Note: the PDK is modified. The flow below ran on IHP SG13G2 with a modified .lib file, in which the cells' delays, pin capacitances and power were randomly rescaled. The results are therefore not those of the original IHP SG13G2. The other PDK files (.lef, .gds, wire RC) are unchanged.

### config.mk
export PLATFORM = ihp-sg13g2
export DESIGN_NAME = huff_bit_chunker
export DESIGN_NICKNAME = d
export VERILOG_FILES = /design/src/rtl/huff_bit_chunker.sv
export SDC_FILE = /design/constraint.sdc
export NUM_CORES = 1
export LEC_CHECK = 0
export ABC_AREA = 1
export ABC_CLOCK_PERIOD_IN_PS = 1600
export BUFFER_PORTS_ARGS = -buffer_cell sg13g2_buf_2
export CAP_MARGIN = 20
export CORE_ASPECT_RATIO = 0.9
export CORE_MARGIN = 25
export CORE_UTILIZATION = 45
export DETAILED_ROUTE_END_ITERATION = 12
export LIB_FILES = /design/modified/sg13g2_stdcell_typ_1p20V_25C.lib
export PLACE_DENSITY = 0.8
export SYNTH_ARGS = -nofsm -noshare
export SYNTH_HDL_FRONTEND = slang
export SYNTH_SLANG_ARGS = --single-unit
export TNS_END_PERCENT = 5
### constraint.sdc
create_clock -name clk -period 1.6 [get_ports clk]
set_input_delay 0.16 -clock clk [delete_from_list [all_inputs] [get_ports clk]]
set_output_delay 0.16 -clock clk [all_outputs]
set_load 0.01 [all_outputs]
### src/rtl/huff_bit_chunker.sv
// Bitstream chunker ahead of the Huffman decoder's shift stage: takes WORD_W-bit
// words over valid/ready and emits MSB-first chunks of up to CHUNK_W bits.
module huff_bit_chunker #(
  parameter int WORD_W  = 16,
  parameter int CHUNK_W = 4,
  parameter int NB_W    = 5
) (
  input  logic              clk,
  input  logic              reset,
  input  logic [WORD_W-1:0] word_in,
  input  logic              word_valid,
  output logic              word_ready,
  input  logic              word_last,
  input  logic [NB_W-1:0]   last_nbits,
  output logic [3:0]        out_bits,
  output logic [2:0]        out_len,
  output logic              out_valid,
  input  logic              aready,
  output logic              out_last,
  output logic              busy,
  output logic [15:0]       chunk_count
);

  localparam int RW = $clog2(WORD_W + 1);
  localparam logic [RW-1:0] CW = RW'(CHUNK_W);
  localparam logic [RW-1:0] WW = RW'(WORD_W);

  typedef enum logic {S_EMPTY, S_HOLD} state_t;

  state_t            r_state, w_state_nx;
  logic [WORD_W-1:0] r_word, w_word_nx;
  logic [RW-1:0]     r_rem, w_rem_nx;
  logic              r_last, w_last_nx;
  logic [RW-1:0]     w_len, w_len_nx;
  logic              w_xfer, w_acc, w_hold_nx;
  logic [CHUNK_W-1:0] w_top;
  logic [3:0]        w_bits_nx;

  assign w_len = (r_rem < CW) ? r_rem : CW;
  assign busy  = (r_state == S_HOLD);

  always_comb begin
    w_state_nx = r_state;
    w_word_nx  = r_word;
    w_rem_nx   = r_rem;
    w_last_nx  = r_last;
    w_xfer     = (r_state == S_HOLD) & aready;
    word_ready = (r_state == S_EMPTY) | (w_xfer & (r_rem <= CW));
    w_acc      = word_valid & word_ready;
    if (w_xfer) begin
      w_word_nx = r_word << w_len;
      w_rem_nx  = r_rem - w_len;
      if (r_rem == w_len) w_state_nx = S_EMPTY;
    end
    // A new word overrides the final-chunk drain so there is no bubble.
    if (w_acc) begin
      w_state_nx = S_HOLD;
      w_word_nx  = word_in;
      w_last_nx  = word_last;
      w_rem_nx   = WW;
      if (word_last && (last_nbits != '0) && (last_nbits <= NB_W'(WORD_W)))
        w_rem_nx = RW'(last_nbits);
    end
    w_hold_nx = (w_state_nx == S_HOLD);
    w_len_nx  = (w_rem_nx < CW) ? w_rem_nx : CW;
    w_top     = w_word_nx[WORD_W-1 -: CHUNK_W];
    w_bits_nx = 4'(w_top >> (CW - w_len_nx));
  end

  always_ff @(posedge clk or posedge reset) begin
    if (reset) begin
      r_state     <= S_EMPTY;
      r_word      <= '0;
      r_rem       <= '0;
      r_last      <= 1'b0;
      out_valid   <= 1'b0;
      out_bits    <= '0;
      out_len     <= '0;
      out_last    <= 1'b0;
      chunk_count <= '0;
    end else begin
      r_state     <= w_state_nx;
      r_word      <= w_word_nx;
      r_rem       <= w_rem_nx;
      r_last      <= w_last_nx;
      out_valid   <= w_hold_nx;
      out_bits    <= w_hold_nx ? w_bits_nx : 4'd0;
      out_len     <= w_hold_nx ? 3'(w_len_nx) : 3'd0;
      out_last    <= w_hold_nx & w_last_nx & (w_rem_nx <= CW);
      chunk_count <= chunk_count + 16'(w_xfer);
    end
  end

endmodule
### ihp-sg13g2_excerpts/config.mk
# Excerpt of ihp-sg13g2/config.mk
# A value set with ?= is a default, which the design's own settings replace.
export DONT_USE_CELLS += \
sg13g2_lgcp_1 \
sg13g2_sighold \
sg13g2_slgcp_1 \
sg13g2_dfrbp_2
export IO_PLACER_V ?= Metal2
export IO_PLACER_H ?= Metal3
export CORE_MARGIN ?= 17.5
export PLACE_DENSITY ?= 0.65
export MIN_ROUTING_LAYER    ?= Metal2
export MAX_ROUTING_LAYER    ?= Metal5
### ihp-sg13g2_excerpts/tech.lef
# Excerpt of ihp-sg13g2/lef/sg13g2_tech.lef
LAYER Metal1
  TYPE ROUTING ;
  DIRECTION HORIZONTAL ;
  PITCH 0.42 ;
  WIDTH 0.16 ;
END Metal1
LAYER Metal2
  TYPE ROUTING ;
  DIRECTION VERTICAL ;
  PITCH 0.48 ;
  WIDTH 0.20 ;
END Metal2
LAYER Metal3
  TYPE ROUTING ;
  DIRECTION HORIZONTAL ;
  PITCH 0.42 ;
  WIDTH 0.20 ;
END Metal3
LAYER Metal4
  TYPE ROUTING ;
  DIRECTION VERTICAL ;
  PITCH 0.48 ;
  WIDTH 0.20 ;
END Metal4
LAYER Metal5
  TYPE ROUTING ;
  DIRECTION HORIZONTAL ;
  PITCH 0.42 ;
  WIDTH 0.20 ;
END Metal5
# Excerpt of ihp-sg13g2/lef/sg13g2_stdcell.lef
SITE CoreSite
  CLASS CORE ;
  SIZE 0.48 BY 3.78 ;
END CoreSite
### ihp-sg13g2_excerpts/setRC.tcl
# Excerpt of ihp-sg13g2/setRC.tcl
# kohm/um and pF/um, for estimates until the routed wires are extracted.
set_layer_rc -layer Metal2 -resistance 2.53519E-03 -capacitance 1.69121E-04
set_layer_rc -layer Metal3 -resistance 1.54329E-03 -capacitance 1.82832E-04
set_layer_rc -layer Metal4 -resistance 6.31424E-04 -capacitance 1.66454E-04
set_layer_rc -layer Metal5 -resistance 6.84051E-04 -capacitance 8.57431E-05
set_wire_rc -signal -resistance 2.07259E-03 -capacitance 1.73072E-04
set_wire_rc -clock -resistance 2.48603E-03 -capacitance 1.44812E-04
### ihp-sg13g2_excerpts/modified/cells.lib
/* modified .lib: these are not the original PDK's values */
/* An excerpt, not the whole library; the values are the modified ones that the flow read. It holds,
   for a selection of cell families, the type with the most instances after synthesis of run 1. Some
   cells of the worst setup path after layout of run 1 are included. Delay tables are given for some
   arcs of that path, cut to the rows and columns near its slews and loads. Further tables are
   examples, with their first few index points only. Everything else is left out. */
/* /design/modified/sg13g2_stdcell_typ_1p20V_25C.lib (modified) */
library (sg13g2_stdcell_typ_1p20V_25C) {
  delay_model : table_lookup;
  capacitive_load_unit (1,pf);
  leakage_power_unit : "1pW";
  time_unit : "1ns";
  voltage_unit : "1V";
  nom_voltage : 1.2;
  power_lut_template (POWER_7x7ds1) {
    variable_1 : input_transition_time;
    variable_2 : total_output_net_capacitance;
  }
  lu_table_template (TIMING_DELAY_7x7ds1) {
    variable_1 : input_net_transition;
    variable_2 : total_output_net_capacitance;
  }
  power_lut_template (passive_POWER_7x1ds1) {
    variable_1 : input_transition_time;
  }
  cell (sg13g2_a21oi_1) {
    area : 9.072;
    cell_leakage_power : 40.0669;
    pin (Y) {
      direction : "output";
      function : "!((A1*A2)+B1)";
      timing () {
        related_pin : "A1";
        timing_sense : negative_unate;
        timing_type : combinational;
        cell_rise (TIMING_DELAY_7x7ds1) {
          index_1 ("0.0186, 0.0966, 0.174");
          index_2 ("0.001, 0.0234, 0.039");
          values ( \
            "0.045972, 0.175129, 0.263361", \
            "0.0711948, 0.206939, 0.295587", \
            "0.0850019, 0.233683, 0.323459" \
          );
        }
      }
      internal_power () {
        related_pin : "B1";
        rise_power (POWER_7x7ds1) {
          index_1 ("0.0186, 0.0966, 0.174");
          index_2 ("0.001, 0.0234");
          values ( \
            "0.00242526, 0.00290915", \
            "0.00236097, 0.00264001", \
            "0.00252751, 0.00255723" \
          );
        }
      }
    }
    pin (A1) {
      direction : "input";
      capacitance : 0.00319476;
    }
    pin (A2) {
      direction : "input";
      capacitance : 0.00323246;
    }
    pin (B1) {
      direction : "input";
      capacitance : 0.00305099;
    }
  }
  cell (sg13g2_and2_1) {
    area : 9.072;
    cell_leakage_power : 72.9333;
    pin (X) {
      direction : "output";
      function : "(A*B)";
      timing () {
        related_pin : "A";
        timing_sense : positive_unate;
        timing_type : combinational;
        cell_rise (TIMING_DELAY_7x7ds1) {
          index_1 ("0.0186, 0.0966");
          index_2 ("0.001, 0.0234, 0.039");
          values ( \
            "0.0848608, 0.172905, 0.228845", \
            "0.126064, 0.215354, 0.271196" \
          );
        }
      }
    }
    pin (A) {
      direction : "input";
      capacitance : 0.00277139;
    }
    pin (B) {
      direction : "input";
      capacitance : 0.00276437;
    }
  }
  cell (sg13g2_buf_1) {
    area : 7.2576;
    cell_leakage_power : 62.8807;
    pin (X) {
      direction : "output";
      function : "A";
      timing () {
        related_pin : "A";
        timing_sense : positive_unate;
        timing_type : combinational;
        cell_rise (TIMING_DELAY_7x7ds1) {
          index_1 ("0.0186, 0.0966");
          index_2 ("0.001, 0.0234, 0.039");
          values ( \
            "0.0700783, 0.162594, 0.224036", \
            "0.116994, 0.210411, 0.271954" \
          );
        }
      }
    }
    pin (A) {
      direction : "input";
      capacitance : 0.00248973;
    }
  }
  cell (sg13g2_dfrbpq_1) {
    area : 48.9888;
    cell_leakage_power : 326.73;
    pin (Q) {
      direction : "output";
      function : "IQ";
    }
    pin (CLK) {
      direction : "input";
      capacitance : 0.00254811;
      internal_power () {
        rise_power (passive_POWER_7x1ds1) {
          index_1 ("0.0186, 0.0966, 0.174");
          values ( \
            "0.0157969, 0.0152445, 0.0152823" \
          );
        }
      }
    }
    pin (D) {
      direction : "input";
      capacitance : 0.00130605;
    }
    pin (RESET_B) {
      direction : "input";
      capacitance : 0.00467973;
    }
    ff (IQ,IQN) {
      clear : "RESET_B'";
      clocked_on : "CLK";
      next_state : "D";
    }
  }
  cell (sg13g2_dfrbpq_2) {
    area : 50.8032;
    pin (Q) {
      direction : "output";
      function : "IQ";
      timing () {
        related_pin : "CLK";
        timing_sense : non_unate;
        timing_type : rising_edge;
        cell_rise (TIMING_DELAY_7x7ds1) {
          index_1 ("0.0186, 0.0966");
          index_2 ("0.001, 0.0468");
          values ( \
            "0.239495, 0.34212", \
            "0.29319, 0.395803" \
          );
        }
      }
    }
    pin (CLK) {
      direction : "input";
      capacitance : 0.00255674;
    }
    pin (D) {
      direction : "input";
      capacitance : 0.00130942;
    }
    pin (RESET_B) {
      direction : "input";
      capacitance : 0.00472026;
    }
    ff (IQ,IQN) {
      clear : "RESET_B'";
      clocked_on : "CLK";
      next_state : "D";
    }
  }
  cell (sg13g2_inv_1) {
    area : 5.4432;
    cell_leakage_power : 27.7214;
    pin (Y) {
      direction : "output";
      function : "!(A)";
      timing () {
        related_pin : "A";
        timing_sense : negative_unate;
        timing_type : combinational;
        cell_rise (TIMING_DELAY_7x7ds1) {
          index_1 ("0.0186, 0.0966, 0.174");
          index_2 ("0.001, 0.0234");
          values ( \
            "0.0283793, 0.117158", \
            "0.0549701, 0.175783", \
            "0.0682538, 0.222221" \
          );
        }
      }
    }
    pin (A) {
      direction : "input";
      capacitance : 0.00335492;
    }
  }
  cell (sg13g2_nand2_1) {
    area : 7.2576;
    cell_leakage_power : 43.0602;
    pin (Y) {
      direction : "output";
      function : "!(A*B)";
      timing () {
        related_pin : "B";
        timing_sense : negative_unate;
        timing_type : combinational;
        cell_rise (TIMING_DELAY_7x7ds1) {
          index_1 ("0.0186, 0.0966");
          index_2 ("0.001, 0.0234");
          values ( \
            "0.0293918, 0.100163", \
            "0.0579826, 0.148155" \
          );
        }
      }
    }
    pin (A) {
      direction : "input";
      capacitance : 0.00314566;
    }
    pin (B) {
      direction : "input";
      capacitance : 0.00324615;
    }
  }
  cell (sg13g2_nand2_2) {
    area : 10.8864;
    pin (Y) {
      direction : "output";
      function : "!(A*B)";
      timing () {
        related_pin : "B";
        timing_sense : negative_unate;
        timing_type : combinational;
        cell_fall (TIMING_DELAY_7x7ds1) {
          index_1 ("0.0186, 0.0966");
          index_2 ("0.001, 0.0468, 0.078");
          values ( \
            "0.0372292, 0.147835, 0.221641", \
            "0.0636646, 0.18887, 0.263471" \
          );
        }
      }
    }
    pin (A) {
      direction : "input";
      capacitance : 0.00609487;
    }
    pin (B) {
      direction : "input";
      capacitance : 0.00622731;
    }
  }
  cell (sg13g2_nand3_1) {
    area : 9.072;
    pin (Y) {
      direction : "output";
      function : "!(A*B*C)";
      timing () {
        related_pin : "A";
        timing_sense : negative_unate;
        timing_type : combinational;
        cell_fall (TIMING_DELAY_7x7ds1) {
          index_1 ("0.0186, 0.0966, 0.174");
          index_2 ("0.001, 0.0234");
          values ( \
            "0.0487619, 0.20007", \
            "0.0770569, 0.24096", \
            "0.0950529, 0.280085" \
          );
        }
      }
    }
    pin (A) {
      direction : "input";
      capacitance : 0.00313895;
    }
    pin (B) {
      direction : "input";
      capacitance : 0.00328034;
    }
    pin (C) {
      direction : "input";
      capacitance : 0.0032473;
    }
  }
  cell (sg13g2_nor2_1) {
    area : 7.2576;
    cell_leakage_power : 29.8525;
    pin (Y) {
      direction : "output";
      function : "!(A+B)";
      internal_power () {
        related_pin : "B";
        rise_power (POWER_7x7ds1) {
          index_1 ("0.0186, 0.0966, 0.174");
          index_2 ("0.001, 0.0234, 0.039");
          values ( \
            "0.00349966, 0.00415423, 0.00415816", \
            "0.00336897, 0.00375739, 0.00381304", \
            "0.00361038, 0.00372274, 0.00375257" \
          );
        }
      }
    }
    pin (A) {
      direction : "input";
      capacitance : 0.00237173;
    }
    pin (B) {
      direction : "input";
      capacitance : 0.00227687;
    }
  }
  cell (sg13g2_nor3_2) {
    area : 16.3296;
    pin (Y) {
      direction : "output";
      function : "!(A+B+C)";
      timing () {
        related_pin : "C";
        timing_sense : negative_unate;
        timing_type : combinational;
        cell_rise (TIMING_DELAY_7x7ds1) {
          index_1 ("0.0186, 0.0966, 0.174");
          index_2 ("0.001, 0.0468, 0.078");
          values ( \
            "0.0523166, 0.286484, 0.441558", \
            "0.078566, 0.319608, 0.475492", \
            "0.0946839, 0.354196, 0.510015" \
          );
        }
      }
    }
    pin (A) {
      direction : "input";
      capacitance : 0.00449256;
    }
    pin (B) {
      direction : "input";
      capacitance : 0.0044864;
    }
    pin (C) {
      direction : "input";
      capacitance : 0.00434604;
    }
  }
  cell (sg13g2_o21ai_1) {
    area : 9.072;
    cell_leakage_power : 45.5904;
    pin (Y) {
      direction : "output";
      function : "!((A1+A2)*B1)";
      timing () {
        related_pin : "A1";
        timing_sense : negative_unate;
        timing_type : combinational;
        cell_rise (TIMING_DELAY_7x7ds1) {
          index_1 ("0.0186, 0.0966, 0.174");
          index_2 ("0.001, 0.0234");
          values ( \
            "0.0768677, 0.257171", \
            "0.109651, 0.294437", \
            "0.130967, 0.32633" \
          );
        }
      }
    }
    pin (A1) {
      direction : "input";
      capacitance : 0.0032704;
    }
    pin (A2) {
      direction : "input";
      capacitance : 0.00324038;
    }
    pin (B1) {
      direction : "input";
      capacitance : 0.00311334;
    }
  }
  cell (sg13g2_xnor2_1) {
    area : 14.5152;
    cell_leakage_power : 81.8021;
    pin (Y) {
      direction : "output";
      function : "!(A^B)";
      timing () {
        related_pin : "A";
        timing_sense : non_unate;
        timing_type : combinational;
        cell_rise (TIMING_DELAY_7x7ds1) {
          index_1 ("0.0186, 0.0966, 0.174");
          index_2 ("0.001, 0.0234, 0.039");
          values ( \
            "0.083226, 0.285215, 0.422811", \
            "0.125365, 0.334432, 0.472585", \
            "0.151542, 0.376942, 0.516288" \
          );
        }
      }
    }
    pin (A) {
      direction : "input";
      capacitance : 0.0053407;
    }
    pin (B) {
      direction : "input";
      capacitance : 0.00483389;
    }
  }
}
Results with the modified .lib:
# Use of the excerpt's cells after synthesis of run 1
# synth_cell_usage
cell	count	area_um2
dfrbpq_1	47	2302.5
nor2_1	47	341.1
inv_1	47	255.8
a21oi_1	41	372.0
nand2_1	29	210.5
nand3_1	15	136.1
o21ai_1	9	81.6
buf_1	9	65.3
nor3_2	6	98.0
xnor2_1	4	58.1
nand2_2	1	10.9
and2_1	1	9.1
other types (15)	66	730.4
total	322	4671.2

# Worst setup path after layout of run 1, arc by arc
# Loads are pin plus wire capacitance. Wire resistance can move a delay away from a plain table lookup.
# layout_launch
path_type	reg2reg
launch_clk_at_ns	0.3317
# layout_path_arcs
cell	arc	edges	wire_delay_in_ns	input_transition_ns	load_cap_pF	arc_delay_ns
dfrbpq_2	CLK -> Q	rise -> rise	0.0000	0.0625	0.0105	0.2911
nand2_2	B -> Y	rise -> fall	0.0000	0.0510	0.0227	0.1033
nor3_2	C -> Y	fall -> rise	0.0003	0.0910	0.0119	0.1341
nand3_1	A -> Y	rise -> fall	0.0001	0.1301	0.0091	0.1471
nor3_2	C -> Y	fall -> rise	0.0001	0.1217	0.0082	0.1224
nand3_1	A -> Y	rise -> fall	0.0000	0.1120	0.0126	0.1678
nor3_2	C -> Y	fall -> rise	0.0002	0.1482	0.0160	0.1721
nand3_1	A -> Y	rise -> fall	0.0001	0.1635	0.0089	0.1568
nor3_2	C -> Y	fall -> rise	0.0001	0.1263	0.0147	0.1590
nand3_1	A -> Y	rise -> fall	0.0001	0.1525	0.0047	0.1194
nand2_1	B -> Y	fall -> rise	0.0000	0.0917	0.0077	0.0828
# layout_capture
arrival_ns	1.9886
required_ns	1.7607
path_slack_ns	-0.2279

Results with the modified .lib:
==> results of run 1 <==
-- cell type report --
type	instances	area [µm²]	share of cell area, %
inverter	49	276	4.43
clock buffer	16	183	2.94
multi-input combinational	214	2130	34.2
timing repair buffer	150	1340	21.4
sequential	47	2310	37.0
-- logic make-up (layout without fill, tap and decap cells) --
| logic type | Yosys count | in the layout | synth area share [%] |
|---|---|---|---|
| AOI/OAI and AO/OA | 81 | 81 | 17.6 |
| xor gates and xnor gates | 6 | 6 | 1.86 |
| buffers and inverters | 61 | 215 | 8.16 |
| DFF | 47 | 47 | 49.3 |
| and+or+nand+nor | 127 | 127 | 23.1 |
-- what timing repair did --
item                                    4_1_cts  5_1_grt
endpoints found under the setup margin       25       32
setup buffers                                16        6
resized for setup                            29       31
pin swaps                                    15       14
-- through the flow --
step	util, %	TNS, ns	setup slack, ns
6_report	61.9	-2.65	-0.228
5_1_grt	61.9	-5.93	-0.372
4_1_cts	60.2	-1.85	-0.191
3_5_place_dp	55.8	-2.69	-0.236
3_3_place_gp	55.7	-0.411	-0.167
2_1_floorplan	-	-0.279	-0.118
-- power by group --
| group | internal (W) | total, W | switching [W] |
|---|---|---|---|
| combinational | 0.00112 | 0.00227 | 0.00114 |
| clock | 0.000347 | 0.000605 | 0.000258 |
| sequential | 0.00308 | 0.00324 | 0.000160 |
| total | 0.00455 | 0.00611 | 0.00156 |
-- per-layer routing --
metal,share of wire [%],GRT usage [%],vias up
Metal5,0.34,0,-
Metal4,4.4,0.0589,4
Metal3,41,9.58,93
Metal2,55,16.7,1187
Metal1,-,-,1417
-- synth_stat cells (all sizes together) (2+ instances only) --
cell type,count
a21oi,41
a221oi,8
a22oi,22
buf,12
dfrbpq,47
inv,49
nand2,30
nand2b,5
nand3,15
nand4,4
nor2,51
nor2b,9
nor3,10
o21ai,9
xnor2,4
xor2,2
-- how the worst max path moves through the flow --
stage          startpoint              end  slack [ns]
6_report             busy  chunk_count[15]       -0.23
5_1_grt              busy  chunk_count[15]       -0.37
4_1_cts              busy  chunk_count[15]       -0.19
3_5_place_dp     r_rem[3]      out_bits[0]       -0.24
3_3_place_gp     r_rem[4]      out_bits[2]       -0.17
2_1_floorplan        busy  chunk_count[15]       -0.12
-- critical path, stage by stage (launching register included) --
cell,delay [ns]
dfrbpq_2,0.29
nand2_2,0.10
nor3_2,0.13
nand3_1,0.15
nor3_2,0.12
nand3_1,0.17
nor3_2,0.17
nand3_1,0.16
nor3_2,0.16
nand3_1,0.12
nand2_1,0.08
-- state kept, by name (all words and copies together), names as in the netlist --
name,cells
busy,1
chunk_count,16
out_bits,4
out_last,1
out_len,3
r_last,1
r_rem,5
r_word,16
==> results.py, run 1 <==
metrics = {
    "timing": {
        "fin_worst_skew_ns": 0.00960,
        "max_freq_mhz": 547,
        "min_period_over_period_pct": 114,
        "rsz0062_at_grt": "yes",
        "worst_slack_ns": -0.228,
        "fin_crit_ns": 1.83,
        "finalSetupViolCount": 22,
        "final_max_slew_viol_count": 0,
        "timing.slew.headroom_pct": 85.8,
        "tightest_slew_ns": 0.356,
        "timing.hold.ws_ns": 0.0683,
        "finalHoldViolCount": 0,
        "drv_fanout": 0,
    },
    "finish": {
        "fin_area_um2": 6230,
        "drive_gt1_share_pct": 28.8,
        "layout.nets": 497,
        "mostFrequentLayoutCells": "buf_1, buf_2, inv_1",
        "layout_commonest_cell": "buf_1",
        "stdcell_count": 476,
        "nFillCells": 526,
        "diodes": 0,
        "synthToLayoutAreaGrowth_pct": 33.4,
    },
    "placement": {
        "place_area_um2": 5620,
        "gp_congestion": 0.507,
        "dp.cells": 438,
        "portBuffers": 52,
        "dp_hpwl_mm": 8.30,
    },
    "routing": {
        "metal2Wirelength_mm": 5.95,
        "routed_wl_mm": 10.9,
        "wl_metal4_um": 479,
        "routed_via_density": 5.67,
        "drt_iter0_drc": 194,
        "num_vias": 2701,
        "detail-route-antenna-nets": 0,
        "dr.pass1.iters": 4,
        "drc": 0,
        "wl_metal3_mm": 4.43,
        "wire_per_inst_um": 22.9,
    },
    "worst_setup_path": {
        "arrival_ns": 1.99,
        "endpoint_kind": "register",
        "timing.rr.end": "chunk_count[15]",
        "cp.required_ns": 1.76,
        "worstSetupPathType": "reg -> reg",
        "r2r-start": "busy",
        "reg2reg_slack_ns": -0.23,
        "startpoint_type": "register",
        "worstPathMaxFanout": 4,
        "worst_r2r_path_depth": 10,
    },
    "synth": {
        "yosysSeqAreaShare_pct": 49.3,
        "syn_area_um2": 4670,
        "dominantRegCellSynth": "dfrbpq_1",
        "synth.area.top_cells": "dfrbpq_1, a21oi_1, nor2_1",
        "avgSynthCellArea_um2": 14.5,
        "ys_ff_latch": 47,
        "synth_nets": 348,
        "synth_area_leader_cell": "dfrbpq_1",
        "synth_top_area_share_pct": 49.3,
        "ys_types": 27,
        "yosysWarnings": 1,
        "syn_inst": 322,
    },
    "grt": {
        "grtUsageTotal_pct": 6.40,
        "grt-ovfl-total": 0,
        "grt_max_degree": 9,
        "grt_first_pass_wirelength_mm": 16.8,
        "grt_antenna_before_repair": 0,
        "grt_pass1_vias": 2724,
    },
    "clocking": {
        "clockBufferDepth": 2,
        "clk_pin_slew_worst_paths_ns": 0.07,
        "clk_latency_ns": 0.34,
        "cts_made_buffers": 9,
        "htreeDepth": 3,
        "cts_hold_buf": 0,
        "cts_sinks": 47,
        "cts_root_buf": "buf_4",
        "cts_tree": "built",
    },
    "min_path": {
        "worstHoldPathType": "in -> reg",
        "hold_depth": 3,
        "worstHoldStart": "word_in[1]",
        "hold_end": "r_word[1]",
    },
    "job": {
        "cap_violations": 0,
    },
    "floorplan": {
        "tapCellCount": 0,
        "die_area_um2": 23100,
        "pin_count": 53,
        "rows": 25,
        "initial_core_util_pct": 46.4,
        "core-area_um2": 10100,
        "die_h_um": 147,
        "die_x_um": 157,
    },
    "run_status": {
        "violations": "negative setup slack",
        "status": "finished with violations",
    },
    "power_and_ir_drop": {
        "max-vdd-ir-drop_v": 0.0123,
        "power-per-cell-area_nw_per_um2": 981,
        "p_leak_nw": 143,
        "power_w": 0.00611,
    },
}
Note: power is estimated with default switching activity, not from simulation.
==> run 2, diff against run 1 <==
- ABC_AREA: 1 -> 0
- CORE_ASPECT_RATIO: 0.9 -> 1.2
Results with the modified .lib:
==> run 2 against run 1 <==
Effect of this change:
- global-route usage grew 0.054 points
- sequential power shrank 2%
- critical path type unchanged
- die area is 3.3% higher
- clock skew rose by 0.0036 ns
- cell area up 0.29%
- non-clock buffer count shrank 3
- critical path depth down 2
- the flow still finishes with violations (negative setup slack)
- flip-flop and latch count stayed put
==> results.py, run 2 <==
metrics = {
    "run_status": {
        "status": "finished with violations",
        "violations": "negative setup slack",
    },
    "worst_setup_path": {
        "reg2reg_slack_ns": -0.20,
        "endpoint_kind": "register",
        "worstPathMaxFanout": 5,
        "arrival_ns": 1.98,
        "startpoint_type": "register",
        "worstSetupPathType": "reg -> reg",
        "cp.required_ns": 1.79,
    },
    "placement": {
        "place_ws_ns": -0.191,
        "place_area_um2": 5900,
        "gp_congestion": 0.513,
        "portBuffers": 52,
        "dp_hpwl_mm": 8.69,
    },
    "timing": {
        "worst_slack_ns": -0.199,
        "rsz0062_at_grt": "yes",
        "timing.slew.headroom_pct": 86.2,
        "fin_worst_skew_ns": 0.0132,
        "max_freq_mhz": 556,
        "timing.hold.ws_ns": 0.0479,
        "final_max_slew_viol_count": 0,
        "min_period_over_period_pct": 112,
        "finalHoldViolCount": 0,
        "tightest_slew_ns": 0.346,
        "fin_crit_ns": 1.80,
        "drv_fanout": 0,
        "finalSetupViolCount": 17,
    },
    "finish": {
        "fin_area_um2": 6250,
        "synthToLayoutAreaGrowth_pct": 27.7,
        "fin_util_pct": 60.3,
        "layout.nets": 470,
        "drive_gt1_share_pct": 25.1,
        "reg.largest.list": "chunk_count: 16 flops, r_word: 16 flops, r_rem: 5 flops",
        "diodes": 0,
        "mostFrequentLayoutCells": "buf_2, buf_1, dfrbpq_1",
        "layout_commonest_cell": "buf_2",
    },
    "power_and_ir_drop": {
        "power_w": 0.00585,
        "switchingPower_w": 0.00142,
        "p_leak_nw": 153,
        "max-vdd-ir-drop_v": 0.00898,
        "p_seq_share_pct": 54.6,
        "power-per-cell-area_nw_per_um2": 936,
        "swShare_pct": 24.3,
        "p_comb_share_pct": 36.2,
        "power_frac_clock_pct": 9.2,
        "p_int_w": 0.00443,
    },
    "clocking": {
        "clk_latency_ns": 0.36,
        "cts_tree": "built",
        "cts_hold_buf": 0,
        "htreeDepth": 3,
        "cts_made_buffers": 9,
        "cts_root_buf": "buf_4",
        "cts_sinks": 47,
        "clk_pin_slew_worst_paths_ns": 0.07,
        "clockBufferDepth": 2,
    },
    "min_path": {
        "worstHoldPathType": "in -> reg",
    },
    "floorplan": {
        "pin_count": 53,
        "initial_core_util_pct": 47.2,
        "die_area_um2": 23800,
        "core-area_um2": 10400,
        "rows": 29,
        "die_x_um": 145,
        "die_h_um": 164,
        "tapCellCount": 0,
    },
    "grt": {
        "grt_pass1_vias": 2709,
        "grt_antenna_before_repair": 0,
        "grt_first_pass_wirelength_mm": 17.4,
        "grt-ovfl-total": 0,
        "grt_max_degree": 9,
        "grtUsageTotal_pct": 6.45,
    },
    "synth": {
        "avgSynthCellArea_um2": 16.3,
        "synthTopCellsByCount": "dfrbpq_1, nand2_1, a21oi_1",
        "synth.most_common_cell": "dfrbpq_1",
        "synth_nets": 327,
        "synth_area_leader_cell": "dfrbpq_1",
        "yosysWarnings": 1,
        "ys_types": 28,
        "syn_inst": 301,
        "synth_top_area_share_pct": 47.1,
        "ys_ff_latch": 47,
        "synth.area.top_cells": "dfrbpq_1, mux2_1, nand2_1",
        "syn_area_um2": 4890,
        "yosysSeqAreaShare_pct": 47.1,
        "dominantRegCellSynth": "dfrbpq_1",
    },
    "routing": {
        "drc": 0,
        "num_vias": 2737,
        "wire_per_inst_um": 25.1,
        "routed_wl_mm": 11.1,
        "detail-route-antenna-nets": 0,
        "dr.pass1.iters": 4,
        "drt_iter0_drc": 175,
        "routed_via_density": 6.18,
    },
    "job": {
        "cap_violations": 0,
    },
}
==> run 2: changes by cell type after synthesis, moves of 6 or more <==
cell	before	now
and2_1	1	10
mux2_1	0	19
nand2b_1	5	11
nor2_1	47	18
a22oi_1	22	14
xnor2_1	4	12
inv_1	47	15
a21oi_1	41	26
o21ai_1	9	23
==> run 2: worst paths after layout <==
path / startpoint / to / depth (start not counted)
min in group asynchronous: reset / chunk_count[1] / 2
worst max-delay path: r_rem[0] / out_bits[0] / 8
worst min register to register: chunk_count[14] / chunk_count[14] / 1
worst max register to register: r_rem[0] / out_bits[0] / 8
worst min-delay path: word_in[0] / r_word[0] / 3
max in group asynchronous: reset / r_rem[3] / 4
==> run 2: final cells by class <==
class	instances	area, µm²
Clock buffer	10	140
Fill cell	555	4120
Inverter	15	83.5
Multi-Input combinational cell	224	2460
Sequential cell	47	2310
Timing Repair Buffer	147	1260
==> run 2: worst max-delay path: stages, from the launching register on <==
cell,delay (ns)
dfrbpq_2,0.32
buf_8,0.13
mux2_1,0.29
mux2_1,0.24
nand2_1,0.06
o21ai_1,0.09
mux2_1,0.23
a221oi_1,0.17
o21ai_1,0.09
==> run 2: stage by stage <==
| stage | cells | TNS [ns] |
|---|---|---|
| after floorplan | 301 | -3.81 |
| after global placement | 425 | -0.899 |
| after detailed placement | 425 | -1.90 |
| after CTS | 441 | -1.86 |
| after global routing | 443 | -4.15 |
| final | 443 | -1.46 |
==> run 2: per-layer routing <==
metal   global-route usage, %  part of all wire (%)  routed length [µm]  up-vias
Metal3                   9.67                    42                4690       96
Metal4                  0.254                   5.1                 568        0
Metal5                      0                     0                   0        -
Metal2                   16.9                    53                5850     1254
Metal1                      -                     -                   -     1387
==> run 2: repair_timing <==
action                     CTS  global route
pin swaps                   12            14
resized for setup           24            16
setup buffers                6             2
setup endpoints to repair   31            37
==> run 2: power by group through the flow <==
stage | clock, W | sequential [W] | combinational [W]
global route | 0.000596 | 0.00322 | 0.00231
detailed placement | 0 | 0.00322 | 0.00191
CTS | 0.000555 | 0.00319 | 0.00201
floorplan | 0 | 0.00324 | 0.00114
finish | 0.000539 | 0.00319 | 0.00212
global placement | 0 | 0.00321 | 0.00187
==> run 2: cell families (layout without fill, tap and decap cells) <==
group	count (synthesis)	count (layout)	share of synthesized area (%)
DFF	47	47	47.1
buffers and inverters	30	172	4.26
xor gates and xnor gates	16	16	4.75
and+or+nand+nor	112	112	19.8
muxes	21	21	8.60
AOI/OAI and AO/OA	75	75	15.5
==> run 3, diff against run 2 <==
- ABC_AREA: 0 -> 1
Results with the modified .lib:
==> run 3 against run 2 <==
Effect of this change:
- the flow still finishes with violations (negative setup slack)
- clock power grew 14%
- critical path type unchanged
- via count decreased by 3.0%
- core utilization is 0.51 points lower
- register-to-register slack lost 0.12 ns
==> results.py, run 3 (synthesis results as in run 1) <==
metrics = {
    "run_status": {
        "status": "finished with violations",
        "violations": "negative setup slack",
    },
    "finish": {
        "drive_gt1_share_pct": 27.6,
        "nFillCells": 537,
        "reg.largest.list": "chunk_count: 16 flops, r_word: 16 flops, r_rem: 5 flops",
        "diodes": 0,
        "mostFrequentLayoutCells": "buf_1, buf_2, dfrbpq_1",
        "layout_commonest_cell": "buf_1",
        "fin_area_um2": 6040,
        "layout.nets": 481,
        "synthToLayoutAreaGrowth_pct": 29.3,
    },
    "power_and_ir_drop": {
        "swShare_pct": 26.1,
        "power_frac_clock_pct": 10.2,
        "switchingPower_w": 0.00157,
        "p_comb_share_pct": 35.9,
        "p_seq_share_pct": 53.9,
        "power-per-cell-area_nw_per_um2": 996,
        "max-vdd-ir-drop_v": 0.00945,
        "p_int_w": 0.00445,
        "p_leak_nw": 149,
    },
    "clocking": {
        "htreeDepth": 3,
        "clk_latency_ns": 0.36,
        "cts_made_buffers": 9,
        "clockBufferDepth": 2,
        "cts_tree": "built",
        "cts_hold_buf": 0,
        "cts_root_buf": "buf_4",
        "cts_sinks": 47,
        "clk_pin_slew_worst_paths_ns": 0.08,
    },
    "timing": {
        "finalHoldViolCount": 0,
        "tightest_slew_ns": 0.298,
        "rsz0062_at_grt": "yes",
        "fin_setup_tns_ns": -2.67,
        "min_period_over_period_pct": 120,
        "timing.hold.ws_ns": 0.0528,
        "final_max_slew_viol_count": 0,
        "finalSetupViolCount": 21,
        "worst_slack_ns": -0.316,
        "timing.slew.headroom_pct": 88.1,
        "fin_worst_skew_ns": 0.0156,
        "drv_fanout": 0,
        "max_freq_mhz": 522,
        "fin_crit_ns": 1.92,
    },
    "placement": {
        "place_ws_ns": -0.280,
        "gp_congestion": 0.517,
        "place_area_um2": 5610,
        "dp_hpwl_mm": 8.16,
        "portBuffers": 52,
    },
    "floorplan": {
        "tapCellCount": 0,
        "core-area_um2": 10100,
        "pin_count": 53,
        "initial_core_util_pct": 46.2,
        "rows": 29,
        "die_x_um": 143,
        "die_area_um2": 23100,
        "die_h_um": 162,
    },
    "worst_setup_path": {
        "startpoint_type": "register",
        "endpoint_kind": "register",
        "cp.required_ns": 1.78,
        "arrival_ns": 2.10,
        "worstSetupPathType": "reg -> reg",
        "worstPathMaxFanout": 5,
    },
    "min_path": {
        "worstHoldPathType": "in -> reg",
    },
    "routing": {
        "routed_wl_mm": 10.8,
        "wire_per_inst_um": 23.4,
        "drc": 0,
        "routed_via_density": 5.77,
        "drt_iter0_drc": 257,
        "num_vias": 2654,
        "detail-route-antenna-nets": 0,
        "dr.pass1.iters": 4,
    },
    "grt": {
        "grt-ovfl-total": 0,
        "grtUsageTotal_pct": 6.29,
        "grt_max_degree": 9,
        "grt_first_pass_wirelength_mm": 16.4,
        "grt_pass1_vias": 2615,
        "grt_antenna_before_repair": 0,
    },
    "job": {
        "cap_violations": 0,
    },
}
-- run 3: through the flow --
step           util, %  total power [W]  cells
6_report          59.8          0.00602    460
5_1_grt           59.8          0.00630    460
4_1_cts           58.5          0.00584    454
3_5_place_dp      55.5          0.00512    434
3_3_place_gp      55.5          0.00507    434
2_1_floorplan        -          0.00438    322
-- run 3: routing by layer --
metal	global-route usage [%]	up-vias	wire, µm
Metal5	0	-	0
Metal4	0	0	545
Metal3	9.39	106	4420
Metal2	16.5	1154	5810
Metal1	-	1394	-
-- run 3: power by group through the flow --
stage | combinational [W] | sequential, W | clock, W
floorplan | 0.00109 | 0.00328 | 0
global placement | 0.00180 | 0.00327 | 0
detailed placement | 0.00184 | 0.00328 | 0
CTS | 0.00197 | 0.00324 | 0.000628
global route | 0.00235 | 0.00328 | 0.000669
finish | 0.00216 | 0.00324 | 0.000613
-- run 3: layout make-up --
cell class                 instances  area (µm²)  share of cell area [%]
clock buffer                      16         183                    3.03
inverter                          49         281                    4.66
multi-input combinational        214        2120                    35.0
sequential                        47        2310                    38.2
timing repair buffer             134        1150                    19.1
-- run 3: worst paths after layout --
check / from / to / slack [ns] / cells after the start
min: word_in[8] / r_word[8] / 0.05 / 3
max in group asynchronous: reset / out_bits[0] / 0.70 / 4
max reg2reg: r_rem[4] / out_len[0] / -0.32 / 14
max: r_rem[4] / out_len[0] / -0.32 / 14
min reg2reg: r_last / r_last / 0.43 / 1
min in group asynchronous: reset / chunk_count[7] / 0.32 / 2
-- run 3: critical path, stage by stage (launching register included) --
cell and delay (ns):
dfrbpq_2 0.29, nor2_2 0.12, nand2_2 0.07, nor2_2 0.07, nor2_2 0.06, nor3_2 0.19
buf_1 0.17, nand3_1 0.16, nand2_2 0.09, nor2_2 0.07, nand2_2 0.06, buf_1 0.12
buf_1 0.11, buf_1 0.11, nor3_1 0.04
-- run 3: timing repair --
| action | CTS | global route |
|---|---|---|
| endpoints found under the setup margin | 26 | 34 |
| pin swaps | 9 | 10 |
| resized for setup | 24 | 22 |
| setup buffers | 4 | 6 |
